<file path="config.mk">
export PLATFORM = asap7
export DESIGN_NAME = axis_pkt_fifo
export DESIGN_NICKNAME = d
export VERILOG_FILES = /design/src/rtl/axis_pkt_fifo.sv
export SDC_FILE = /design/constraint.sdc
export NUM_CORES = 1
export LEC_CHECK = 0
export BUFFER_PORTS_ARGS = -buffer_cell BUFx2_ASAP7_75t_R
export CORE_MARGIN = 1
export CORE_UTILIZATION = 30
export CORNER = TC
export CTS_CLUSTER_SIZE = 8
export DETAILED_ROUTE_END_ITERATION = 6
export GPL_TIMING_DRIVEN = 0
export SLEW_MARGIN = 20
export SYNTH_ARGS = -nofsm -noshare
export SYNTH_HDL_FRONTEND = slang
export SYNTH_SLANG_ARGS = --single-unit
</file>
<file path="constraint.sdc">
# times in ps, capacitances in fF
create_clock -name clk -period 430 [get_ports clk]
set_input_delay 107.5 -clock clk [delete_from_list [all_inputs] [get_ports clk]]
set_output_delay 107.5 -clock clk [all_outputs]
set_load 5 [all_outputs]
</file>
<file path="src/rtl/axis_pkt_fifo.sv">
// AXI-Stream FIFO (data + TLAST), first-word-fall-through, optional store-and-forward with oversize-packet drop.
// Latency: a beat is visible on m_axis the cycle after its write (cut-through) or after its packet's TLAST write (packet mode).
// Backpressure: s_axis_tready = !full while accepting; forced high while discarding an oversize packet.
module axis_pkt_fifo #(
    parameter int DATA_WIDTH  = 8,
    parameter int DEPTH       = 16,
    parameter int PACKET_MODE = 0,
    parameter int AF_THRESH   = DEPTH - 2,
    parameter int AE_THRESH   = 2
) (
    input  logic                       clk,
    input  logic                       rst,
    input  logic [DATA_WIDTH-1:0]      s_axis_tdata,
    input  logic                       s_axis_tvalid,
    input  logic                       s_axis_tlast,
    output logic                       s_axis_tready,
    output logic [DATA_WIDTH-1:0]      m_axis_tdata,
    output logic                       m_axis_tvalid,
    output logic                       m_axis_tlast,
    input  logic                       m_axis_tready,
    output logic [$clog2(DEPTH):0]     level,
    output logic                       almost_full,
    output logic                       almost_empty,
    output logic                       pkt_dropped
);

    localparam int AW = $clog2(DEPTH);
    localparam int PW = AW + 1;
    localparam logic [PW-1:0] PTR_ONE = 1;
    localparam logic [PW-1:0] DEPTH_P = PW'(DEPTH);
    localparam logic [PW-1:0] AF_P    = PW'(AF_THRESH);
    localparam logic [PW-1:0] AE_P    = PW'(AE_THRESH);

    typedef enum logic {ACCEPT, DROP} state_t;

    // Storage: TLAST kept in the top bit alongside the data.
    logic [DATA_WIDTH:0] r_mem [DEPTH];

    state_t        r_state;
    logic [PW-1:0] r_wr_ptr;
    logic [PW-1:0] r_commit_ptr;
    logic [PW-1:0] r_rd_ptr;
    logic          r_pkt_dropped;

    state_t        w_state_nxt;
    logic [PW-1:0] w_wr_ptr_nxt;
    logic [PW-1:0] w_commit_ptr_nxt;
    logic          w_drop_pulse;
    logic          w_mem_we;

    logic [PW-1:0] w_level;
    logic [PW-1:0] w_uncommitted;
    logic          w_full;
    logic          w_empty_vis;
    logic          w_wr;
    logic          w_rd;

    assign w_level       = r_wr_ptr - r_rd_ptr;
    assign w_uncommitted = r_wr_ptr - r_commit_ptr;
    assign w_full        = (w_level == DEPTH_P);
    assign w_empty_vis   = (r_commit_ptr == r_rd_ptr);

    assign s_axis_tready = (r_state == DROP) ? 1'b1 : !w_full;
    assign m_axis_tvalid = !w_empty_vis;
    assign w_wr          = s_axis_tvalid && s_axis_tready;
    assign w_rd          = m_axis_tvalid && m_axis_tready;

    // Head entry is read combinationally; it only moves when rd_ptr advances, so it holds under stall.
    assign {m_axis_tlast, m_axis_tdata} = r_mem[r_rd_ptr[AW-1:0]];

    assign level        = w_level;
    assign almost_full  = (w_level >= AF_P);
    assign almost_empty = (w_level <= AE_P);
    assign pkt_dropped  = r_pkt_dropped;

    // Write-side FSM: next state, write/commit pointer updates and drop pulse.
    always_comb begin
        w_state_nxt      = r_state;
        w_wr_ptr_nxt     = r_wr_ptr;
        w_commit_ptr_nxt = r_commit_ptr;
        w_drop_pulse     = 1'b0;
        w_mem_we         = 1'b0;
        case (r_state)
            ACCEPT: begin
                if (w_wr) begin
                    w_mem_we     = 1'b1;
                    w_wr_ptr_nxt = r_wr_ptr + PTR_ONE;
                    // Cut-through exposes every beat; packet mode only on TLAST.
                    if (PACKET_MODE == 0 || s_axis_tlast) begin
                        w_commit_ptr_nxt = r_wr_ptr + PTR_ONE;
                    end
                end else if (PACKET_MODE != 0 && w_full && (w_uncommitted == DEPTH_P)) begin
                    // The partial packet owns the whole buffer and can never complete: discard it.
                    w_state_nxt  = DROP;
                    w_wr_ptr_nxt = r_commit_ptr;
                end
            end
            DROP: begin
                if (s_axis_tvalid && s_axis_tlast) begin
                    w_state_nxt  = ACCEPT;
                    w_drop_pulse = 1'b1;
                end
            end
            default: w_state_nxt = ACCEPT;
        endcase
    end

    // State and pointer registers; reset discards any partial or dropping packet.
    always_ff @(posedge clk or posedge rst) begin
        if (rst) begin
            r_state       <= ACCEPT;
            r_wr_ptr      <= '0;
            r_commit_ptr  <= '0;
            r_rd_ptr      <= '0;
            r_pkt_dropped <= 1'b0;
        end else begin
            r_state       <= w_state_nxt;
            r_wr_ptr      <= w_wr_ptr_nxt;
            r_commit_ptr  <= w_commit_ptr_nxt;
            r_rd_ptr      <= w_rd ? (r_rd_ptr + PTR_ONE) : r_rd_ptr;
            r_pkt_dropped <= w_drop_pulse;
        end
    end

    // Memory write; contents are intentionally not reset.
    always_ff @(posedge clk) begin
        if (w_mem_we) begin
            r_mem[r_wr_ptr[AW-1:0]] <= {s_axis_tlast, s_axis_tdata};
        end
    end

endmodule

</file>
==> Yosys cells after proc, flatten, opt, wreduce, memory -nomap -nowiden <==
Memory sizes are Yosys's and may differ from the RTL's.
Cells that the tools add are included.
{ "totals": {"mem_bits_ro": 0, "ram_bits": 144, "inputBits": 13, "reg_bits": 12, "wordCells": 28, "mem_count": 1, "out_inout_bits": 19, "latch_bits": 0} }
{ "classes": {"eq_ne": 2, "magnitude_cmp": 2, "shift": 0, "n_mul": 0, "n_reduce_logical": 6, "div": 0, "n_addsub": 3, "n_mux": 9, "bitwise": 1} }
{ "mem_list": {"columns": ["name", "depth", "word_bits", "read_ports", "rd_ports_with_merged_regs", "wr", "line", "text"], "rows": [
  ["r_mem", 16, 9, 1, 0, 1, "37", "logic [DATA_WIDTH:0] r_mem [DEPTH];"]
]} }
{ "op_table": {"columns": ["operator", "n"], "rows": [
  ["$add 5x1->5 const B", 2],
  ["$mux 1", 9],
  ["$eq 5x5->1", 1],
  ["$eq 5x5->1 const B", 1],
  ["$ge 5x4->1 const B", 1],
  ["$le 5x2->1 const B", 1],
  ["$sub 5x5->5", 1],
  ["$logic_and 1x1->1", 3],
  ["$logic_not 1->1", 2],
  ["$reduce_and 2->1", 1],
  ["$not 1->1", 1]
]} }

==> Depth between registers and ports, before layout <==
Gate-level depths: netlist of run 1.
{ "logic_depth": {"word_depth": 9, "depth_mapped": 11, "ltp_nobuf": 8} }

==> Least setup slack after synthesis of run 1 <==
No wires, ideal clock.
{ "synth_timing": {"kind": "register -> output", "start": "register r_rd_ptr[1]", "end": "output almost_empty", "setup_slack_ps": -103.0, "stages_incl_launch_ff": 9, "arrival_ps": 425.4, "required_time_ps": 322.5, "n_path_buf": 2, "path_cell_list": "DFFASRHQNx1 > INVx1 > BUFx2 > BUFx2 > FAx1 > INVx1 > FAx1 > OR4x1 > INVx1"} }
{ "synth_via": {"elab_chain_len": 2} }
{ "synth_lines": {"columns": ["item", "line", "text"], "rows": [
  ["from (decl)", "42", "logic [PW-1:0] r_rd_ptr;"],
  ["from (signal assigned)", "120", "r_rd_ptr <= w_rd ? (r_rd_ptr + PTR_ONE) : r_rd_ptr;"],
  ["$sub 5x5->5", "58", "assign w_level = r_wr_ptr - r_rd_ptr;"],
  ["via level[2]", "21", "output logic [$clog2(DEPTH):0] level,"],
  ["$le 5x2->1", "73", "assign almost_empty = (w_level <= AE_P);"],
  ["to (decl)", "23", "output logic almost_empty,"]
]} }
The timed path passes the listed nets, and every way through them passes these cells.

==> Worst setup path after layout of run 1 <==
{ "layout_timing": {"start": "register r_rd_ptr[1]", "end": "output m_axis_tdata[4]"} }
{ "layout_via": {"elab_chain_len": 1} }
{ "layout_lines": {"columns": ["item", "line", "text"], "rows": [
  ["$mem_v2 16x9", null, null],
  ["to (decl)", "17", "output logic [DATA_WIDTH-1:0] m_axis_tdata,"]
]} }
No other way between the ends.

==> results.yml, run 1 <==
status:
  status: "finished, violations left"
  violations: "negative setup slack"
sta:
  rsz0062_at_grt: "true"
  fin_setup_tns_ps: -1160
  finalCriticalPeriod_ps: 521.0
  fin_crit_sh_pct: 121.2
  tightestPinTransition_ps: 107.5
  slew-limit-headroom_pct: 66.41
  finClkSkew_ps: 7.690
  drv_slew: 0
  fmax_mhz: 1919
  hold_violations: 0
  setup_viol: 15
  worst_slack_ps: -90.98
pwr:
  sw_frac_of_total_pct: 36.75
  vdd_ir_drop_max_v: 0.006047
  p_comb_share_pct: 57.0
  power_w: 0.003120
  power_frac_clock_pct: 13.1
  power_frac_seq_pct: 29.9
  p_sw_w: 0.001146
  p_int_w: 0.001973
  power_density_nw_per_um2: 23360
  leakage_nw: 117.6
logic_synthesis:
  mappedNetlistArea_um2: 115.2
  synth_comb_area_leader: "compound AO/OA/AOI/OAI gates"
  synth_commonest_cells: "INVx1, DFFHQNx1, AO21x1"
  ys_top_cells_by_area: "DFFHQNx1, OA21x2, OA211x2"
  avgSynthCellArea_um2: 0.1224
  synth_top_cell_area_share_pct: 36.45
  synth-async-reset-ratio_pct: 7.692
  synthFlopType: "DFFHQNx1"
  synth_cells: 941
  synth-simple-area-share_pct: 21.78
  synthXorXnorAreaFrac_pct: 1.949
  synth_warnings: 1
  synth_compound_area_share_pct: 23.59
  synth_fa_ha_area_share_pct: 0.5822
  post-synth-top-count-cell: "INVx1"
  synth-seq-area-share_pct: 40.40
  synth_cell_types: 38
  synth_seq_cells: 156
  synth_top_cell_by_area: "DFFHQNx1"
clock_tree:
  cts_tree: "done"
  cts-root-buf: "BUFx4"
  clk_pin_slew_ps: 17
  numCtsBuffers: 17
  cts_sinks: 156
  clk_path_buf_depth: 2
  clk_latency_ps: 89
  htree_levels: 4
critical_path:
  reg2reg_depth: 12
  crit_fanout: 5
  crit_family: "buffers and inverters"
  path_class: "flop to output port"
  required_ps: 323
  rr_endpoint: "r_mem[0][3]"
  slowest_delay_ps: 64
  r2r_setup_slack_ps: 10
  cp.depth: 11
  cp_cell_sequence: "INVx1 -> BUFx6f -> BUFx3 -> BUFx6f -> BUFx12f -> BUFx12f -> OA211x2 -> OR3x1 -> AND3x1 -> AO21x1 -> BUFx3"
  cp.arrival_ps: 413
  setup.worst_path.end_class: "output port"
  path_buf_inv: 7
  cp_slowest_cell: "DFFASRHQNx1"
  r2r-start: "r_rd_ptr[1]"
  worst_setup_path_start_kind: "flop"
final_layout:
  fin_nets: 1042
  seq_area_um2: 46.54
  syn_to_final_growth_pct: 15.96
  nFillCells: 1757
  finalNonFillerCells: 1184
  drive_gt1_share_pct: 33.08
  antennaDiodeCount: 0
  multi_input_area_um2: 55.32
route:
  wl_m2_um: 1258
  route.m3.wl_um: 1519
  finalWirelength_um: 3068
  via_count: 8901
  drc: 0
  drt-vias-per-instance: 7.518
  antenna_left: 0
  dr.pass1.iters: 4
  wl_m4_um: 254
  drt_iter0_drc: 248
  wl_per_cell_um: 2.591
global_routing:
  gr-total-overflow: 0
  grt_pass1_vias: 7516
  grt_pass1_wl_um: 4424
  grt_usage_pct: 7.872
  grt_max_degree: 17
floorplanning:
  rows: 72
  die_w_um: 21.60
  initial_core_util_pct: 30.31
  pin_count: 32
  coreArea_um2: 380.0
  die_area_um2: 466.3
  die_y_um: 21.60
worst_hold_path:
  hold_path_class: "input port to asynchronous set/reset pin"
placed_design:
  post-place-cells: 1126
  io_buffer_count: 30
  gp_congestion: 0.5860
  place_ws_ps: -53.65
  hpwl_um: 2173
job:
  cap_violations: 0
-- worst max-delay path by stage --
stage | start | end | slack (ps)
2_1_floorplan | r_rd_ptr[1] | almost_empty | -74
3_3_place_gp | r_rd_ptr[1] | s_axis_tready | -51
3_5_place_dp | r_rd_ptr[1] | s_axis_tready | -54
4_1_cts | r_rd_ptr[1] | almost_empty | -95
5_1_grt | r_rd_ptr[1] | almost_empty | -103
6_report | r_rd_ptr[1] | m_axis_tdata[4] | -91
-- worst reg2reg max path: cells and delay by family, from the launching register on --
family | cells | stage delay (ps)
simple gates | 2 | 90
compound gates | 2 | 69
fa+ha+maj | 2 | 62
flops | 1 | 66
buf+inv | 6 | 123
-- cells in the final DEF (no fill, tap or decap), drive strengths merged --
master / n
OR3: 79
OR5: 2
AOI21: 2
FA: 2
OA211: 63
AND4: 9
NAND3: 1
TIEHI: 12
AO21: 82
NAND2: 78
XNOR2: 9
AO22: 4
OR4: 12
NOR2: 17
MAJ: 2
DFFASRHQN: 12
OR2: 2
BUF: 155
XOR2: 5
INV: 163
AO32: 35
OAI21: 3
DFFHQN: 144
OA21: 73
AND2: 10
AND3: 64
-- cell families (layout without fill, tap and decap cells) --
| group | count (synthesis) | count (layout) |
|---|---|---|
| AO/OA/AOI/OAI | 262 | 262 |
| buffers and inverters | 230 | 318 |
| XOR/XNOR | 14 | 14 |
| AND/OR/NAND/NOR | 274 | 274 |
| flip-flops | 156 | 156 |
| other | 1 | 12 |
| adder cells (fa/ha/maj) | 4 | 4 |
-- per-stage QoR --
step | hold slack [ps] | cell area (µm²) | util (%)
after floorplan | 62.16 | 115.9 | -
after global placement | 62.74 | 122.2 | 32.17
after detailed placement | 63.34 | 122.2 | 32.17
after CTS | 38.40 | 131.9 | 34.70
after global routing | 37.29 | 133.6 | 35.15
final | 39.51 | 133.6 | 35.15
-- per-layer routing --
metal	share of wire [%]	vias up	global-route usage [%]
M1	-	3352	-
M2	41	4993	19.37
M3	50	515	15.94
M4	8.3	41	1.669
M5	1.2	0	1.192
M6	0	0	0
M7	0	-	0
-- final cells by class --
| class | count | area share (%) |
|---|---|---|
| Tap cell | 144 | 3.143 |
| Timing Repair Buffer | 57 | 4.562 |
| Tie cell | 12 | 0.3929 |
| Buffer | 72 | 6.418 |
| Clock buffer | 26 | 3.635 |
| Multi-Input combinational cell | 554 | 41.41 |
| Sequential cell | 156 | 34.84 |
| Clock inverter | 6 | 0.4148 |
| Inverter | 157 | 5.184 |
-- timing repair --
action | 4_1_cts | 5_1_grt
pin swaps | 8 | 21
setup buffers | 15 | 8
setup endpoints to repair | 17 | 17
gates resized for setup | 86 | 17
hold buffers | 0 | 0
gates cloned | 1 | 3
-- registers in the layout (all words and copies together), names as in the netlist --
| register | flops |
|---|---|
| r_state | 1 |
| r_rd_ptr | 5 |
| pkt_dropped | 1 |
| r_mem | 144 |
| r_commit_ptr | 5 |
-- power groups by stage --
| stage | clock (W) | combinational, W | sequential, W |
|---|---|---|---|
| floorplan | 0 | 0.00126 | 0.000941 |
| global placement | 0 | 0.00152 | 0.000951 |
| detailed placement | 0 | 0.00152 | 0.000951 |
| CTS | 0.000412 | 0.00172 | 0.000933 |
| global route | 0.000425 | 0.00184 | 0.000943 |
| finish | 0.000409 | 0.00178 | 0.000932 |
Note: power is estimated with default switching activity, not from simulation.
==> inputs of run 2 (changes only) <==
--- a/config.mk
+++ b/config.mk
@@ -9,9 +9,9 @@
 export CORE_MARGIN = 1
 export CORE_UTILIZATION = 30
 export CORNER = TC
-export CTS_CLUSTER_SIZE = 8
 export DETAILED_ROUTE_END_ITERATION = 6
 export GPL_TIMING_DRIVEN = 0
+export REMOVE_ABC_BUFFERS = 1
 export SLEW_MARGIN = 20
 export SYNTH_ARGS = -nofsm -noshare
 export SYNTH_HDL_FRONTEND = slang
==> constraint.sdc (replaced) <==
# times in ps, capacitances in fF
create_clock -name clk -period 430 [get_ports clk]
set_input_delay 107.5 -clock clk [delete_from_list [all_inputs] [get_ports clk]]
set_output_delay 107.5 -clock clk [all_outputs]
set_load 2 [all_outputs]
==> results.yml, run 2 (same netlist as run 1, synthesis figures left out) <==
status:
  status: "finished, violations left"
  violations: "negative setup slack"
final_layout:
  mostFrequentLayoutCells: "INVx1, DFFHQNx1, AO21x1"
  largest_reg_flops: 144
  syn_to_final_growth_pct: 18.39
  finalNonFillerCells: 1172
  final_common_cell: "INVx1"
  antennaDiodeCount: 0
  drive_gt1_share_pct: 32.39
  fin_nets: 1030
floorplanning:
  die_w_um: 21.60
  initial_core_util_pct: 30.31
  rows: 72
  pin_count: 32
  die_y_um: 21.60
  coreArea_um2: 380.0
  die_area_um2: 466.3
clock_tree:
  numCtsBuffers: 17
  htree_levels: 4
  clk_latency_ps: 87
  cts_sinks: 156
  clk_pin_slew_ps: 21
  cts_tree: "done"
  clk_path_buf_depth: 2
  cts-root-buf: "BUFx4"
sta:
  fmax_mhz: 1943
  worst_slack_ps: -84.62
  slew-limit-headroom_pct: 48.24
  setup_viol: 21
  rsz0062_at_grt: "true"
  finalCriticalPeriod_ps: 514.6
  fin_crit_sh_pct: 119.7
  finClkSkew_ps: 7.460
  hold_violations: 0
  fin_setup_tns_ps: -1008
  drv_slew: 0
  tightestPinTransition_ps: 165.6
pwr:
  power_density_nw_per_um2: 22780
  vdd_ir_drop_max_v: 0.004864
  leakage_nw: 125.9
  power_w: 0.003107
critical_path:
  slowest_delay_ps: 69
  crit_fanout: 7
  cp.arrival_ps: 407
  setup.worst_path.end_class: "output port"
  cp_cell_sequence: "BUFx6f -> BUFx12f -> BUFx12f -> BUFx12f -> BUFx12f -> NAND2x1 -> OA211x2 -> OR3x1 -> AND3x1 -> AO21x1 -> BUFx3"
  worst_setup_path_start_kind: "flop"
  required_ps: 323
  cp_slowest_cell: "DFFASRHQNx1"
  path_class: "flop to output port"
  path_common_cell: "BUFx12f"
route:
  dr.pass1.iters: 4
  finalWirelength_um: 2896
  wl_per_cell_um: 2.471
  drt-vias-per-instance: 7.551
  via_count: 8850
  drc: 0
  antenna_left: 0
  drt_iter0_drc: 251
global_routing:
  grt_usage_pct: 7.417
  grt_pass1_wl_um: 4260
  m2_usage_pct: 16.98
  grt_busiest_layer: "M2"
  gr-total-overflow: 0
  grt_max_degree: 39
  m3_usage_pct: 15.42
  grt_use_m4_pct: 1.484
  grt_pass1_vias: 7621
worst_hold_path:
  hold_path_class: "input port to flop"
placed_design:
  hpwl_um: 1762
  place_ws_ps: -126.8
  gp_congestion: 0.5451
  post-place-cells: 1080
  io_buffer_count: 31
job:
  cap_violations: 0
-- run 2: cell types whose count changed in the layout (fill, tap and decap cells not counted), sizes merged --
cell   before  now
BUF       155  131
INV       163  164
NAND2      78   80
NOR2       17   22
OR3        79   81
OR5         2    4
-- run 2: metal layers --
layer,vias up,share of wire (%),routed length [µm]
M5,3,2.8,80
M2,4879,38,1094
M7,-,0,0
M1,3346,-,-
M3,555,50,1458
M6,0,0.14,4
M4,67,8.9,258
-- run 2: through the flow --
stage | hold WS [ps] | cell area [µm²] | util (%)
2_1_floorplan | 62.16 | 109.1 | -
4_1_cts | 38.53 | 135.9 | 35.77
3_5_place_dp | 63.34 | 119.8 | 31.54
5_1_grt | 37.85 | 136.4 | 35.89
3_3_place_gp | 62.88 | 115.6 | 30.42
6_report | 39.09 | 136.4 | 35.89
-- run 2: worst max-delay path: cells and delay by family (launching register included) --
| kind | cells | cell delay [ps] |
|---|---|---|
| buffers and inverters | 6 | 117 |
| flip-flops | 1 | 69 |
| AND/OR/NAND/NOR | 3 | 65 |
| AO/OA/AOI/OAI | 2 | 62 |
-- run 2: final cells by class --
class                           instances  area [µm²]
Timing Repair Buffer                  105       14.20
Fill cell                            1732       243.6
Tap cell                              144       4.199
Tie cell                               12      0.5249
Clock buffer                           26       6.255
Timing Repair inverter                  1     0.08748
Clock inverter                          6      0.5978
Inverter                              157       7.115
Multi-Input combinational cell        565       56.86
Sequential cell                       156       46.54
-- run 2: repair_timing --
item                       CTS  global route
setup buffers               41             5
hold buffers                 0             0
gates cloned                13             4
gates resized for setup     83             5
pin swaps                   64            21
setup endpoints to repair  166           166
-- run 2: where the power goes --
part           leakage [nW]  total (W)  internal, W  switching (W)
registers              35.1   0.000936     0.000823       0.000113
logic                  80.5    0.00167     0.000891       0.000780
clock network          10.3   0.000500     0.000318       0.000181
total                   126    0.00311      0.00203        0.00107
-- run 2: worst paths after layout --
path	start	end	slack (ps)	depth (start not counted)
max in group asynchronous	rst	r_rd_ptr[0]	354	2
max reg2reg	r_rd_ptr[0]	r_mem[9][8]	-4	16
min reg2reg	r_mem[3][5]	r_mem[3][5]	63	2
max	r_rd_ptr[0]	m_axis_tdata[3]	-85	11
min in group asynchronous	rst	pkt_dropped	41	2
min	s_axis_tvalid	r_state	39	2
==> inputs of run 3 (changes only) <==
==> constraint.sdc (replaced) <==
# times in ps, capacitances in fF
create_clock -name clk -period 600 [get_ports clk]
set_input_delay 150 -clock clk [delete_from_list [all_inputs] [get_ports clk]]
set_output_delay 150 -clock clk [all_outputs]
set_load 2 [all_outputs]
==> results.yml, run 3 (same netlist as run 1, synthesis figures left out) <==
status:
  status: "finished, final reports clean"
route:
  finalWirelength_um: 2681
  dr.pass1.iters: 4
  drt_iter0_drc: 256
  via_count: 8334
  drt-vias-per-instance: 7.448
  antenna_left: 0
  drc: 0
  wl_per_cell_um: 2.396
pwr:
  p_int_w: 0.001342
  power_w: 0.002061
  leakage_nw: 108.8
  p_comb_share_pct: 49.1
  p_sw_w: 0.0007180
  sw_frac_of_total_pct: 34.84
  power_density_nw_per_um2: 16170
  power_frac_clock_pct: 17.3
  power_frac_seq_pct: 33.5
  vdd_ir_drop_max_v: 0.003212
critical_path:
  crit_fanout: 13
  worst_setup_path_start_kind: "flop"
  slowest_delay_ps: 65
  cp_slowest_cell: "DFFASRHQNx1"
  cp_cell_sequence: "BUFx6f -> BUFx6f -> BUFx6f -> BUFx6f -> BUFx6f -> NAND2x1 -> OA211x2 -> OR3x1 -> AND3x1 -> AO21x1 -> BUFx2"
  setup.worst_path.end_class: "output port"
  path_common_cell: "BUFx6f"
  path_buf_inv: 6
  cp.arrival_ps: 437
  crit_family: "buffers and inverters"
  path_class: "flop to output port"
  required_ps: 450
final_layout:
  fin_nets: 977
  nFillCells: 1759
  final_common_cell: "INVx1"
  antennaDiodeCount: 0
  largest_reg_flops: 144
  mostFrequentLayoutCells: "INVx1, DFFHQNx1, AO21x1"
  syn_to_final_growth_pct: 10.62
  drive_gt1_share_pct: 28.41
floorplanning:
  pin_count: 32
  die_area_um2: 466.3
  rows: 72
  coreArea_um2: 380.0
  die_w_um: 21.60
  die_y_um: 21.60
  initial_core_util_pct: 30.31
sta:
  hold_violations: 0
  finClkSkew_ps: 6.595
  rsz0062_at_grt: "true"
  drv_slew: 0
  fin_crit_sh_pct: 97.91
  slew-limit-headroom_pct: 42.74
  setup_viol: 0
  fin_setup_tns_ps: 0
  tightestPinTransition_ps: 183.2
  finalCriticalPeriod_ps: 587.4
  fmax_mhz: 1702
clock_tree:
  clk_pin_slew_ps: 19
  clk_latency_ps: 86
  clk_path_buf_depth: 2
  cts_sinks: 156
  htree_levels: 4
  cts-root-buf: "BUFx4"
  numCtsBuffers: 17
  cts_tree: "done"
global_routing:
  grt_max_degree: 39
  grt_pass1_wl_um: 4006
  grt_pass1_vias: 7126
  grt_usage_pct: 6.962
  gr-total-overflow: 0
placed_design:
  gp_congestion: 0.5451
  hpwl_um: 1762
  io_buffer_count: 31
job:
  cap_violations: 0
worst_hold_path:
  hold_path_class: "flop to flop"
## run 3: cell types whose count changed in the layout (fill, tap and decap cells not counted), moves of 2 or more
cell / change
BUFx12f: -19
BUFx2: +16
BUFx3: -38
BUFx4f: -2
BUFx6f: +3
INVx1: +2
INVx4: -2
NAND2x2: -2
NOR2x2: -5
OR3x1: -2
OR5x2: -2
## run 3: routing by layer
layer | vias to the layer above | routed length [µm] | global-route usage [%]
M7 | - | 0 | 0
M4 | 53 | 209 | 1.298
M1 | 3222 | - | -
M6 | 0 | 0 | 0
M3 | 458 | 1342 | 14.32
M5 | 0 | 56 | 1.719
M2 | 4601 | 1072 | 16.44
## run 3: final cells by class
class	count	area [µm²]	share of cell area, %
Tie cell	12	0.5249	0.4119
Tap cell	144	4.199	3.295
Clock inverter	6	0.5978	0.4691
Timing Repair Buffer	64	7.159	5.618
Multi-Input combinational cell	554	55.19	43.31
Sequential cell	156	46.54	36.52
Clock buffer	26	6.255	4.908
Inverter	157	6.969	5.469
## run 3: final timing paths
check                             endpoint  cells past startpoint  slack (ps)         from
max                        m_axis_tdata[3]                     11          13  r_rd_ptr[0]
max in group asynchronous  r_commit_ptr[4]                      2         482          rst
min                            r_mem[3][0]                      2          63  r_mem[3][0]
min reg2reg                    r_mem[3][0]                      2          63  r_mem[3][0]
min in group asynchronous      pkt_dropped                      2          85          rst
max reg2reg                    r_mem[9][8]                     12         123  r_rd_ptr[1]
## run 3: timing repair
item / CTS / global route
hold endpoints to repair: 0 / 0
setup buffers: 3 / 4
resized for setup: 3 / 1
hold buffers: 0 / 0
endpoints found under the setup margin: 15 / 8
## run 3: stage by stage
stage | cell area (µm²) | cells | hold slack (ps) | setup WS (ps) | utilization, %
2_1_floorplan | 109.1 | 879 | 62.16 | -506.3 | -
3_3_place_gp | 115.6 | 1054 | 62.88 | -702.8 | 30.42
3_5_place_dp | 119.8 | 1080 | 63.34 | 24.07 | 31.54
4_1_cts | 127.1 | 1115 | 63.31 | 4.954 | 33.44
5_1_grt | 127.4 | 1119 | 64.46 | -0.1683 | 33.53
6_report | 127.4 | 1119 | 62.81 | 12.56 | 33.53
## run 3: tightest hold or removal path, stage by stage, from the launching register on
cell      delay, ps
DFFHQNx1         49
INVx1             9
AO32x1           19
## run 3: power groups by stage
stage	logic (W)	clock network [W]	registers, W
after CTS	0.00100	0.000359	0.000692
after global routing	0.00106	0.000367	0.000700
after detailed placement	0.000983	0	0.000712
after floorplan	0.000756	0	0.000742
after global placement	0.000888	0	0.000759
final	0.00101	0.000357	0.000691
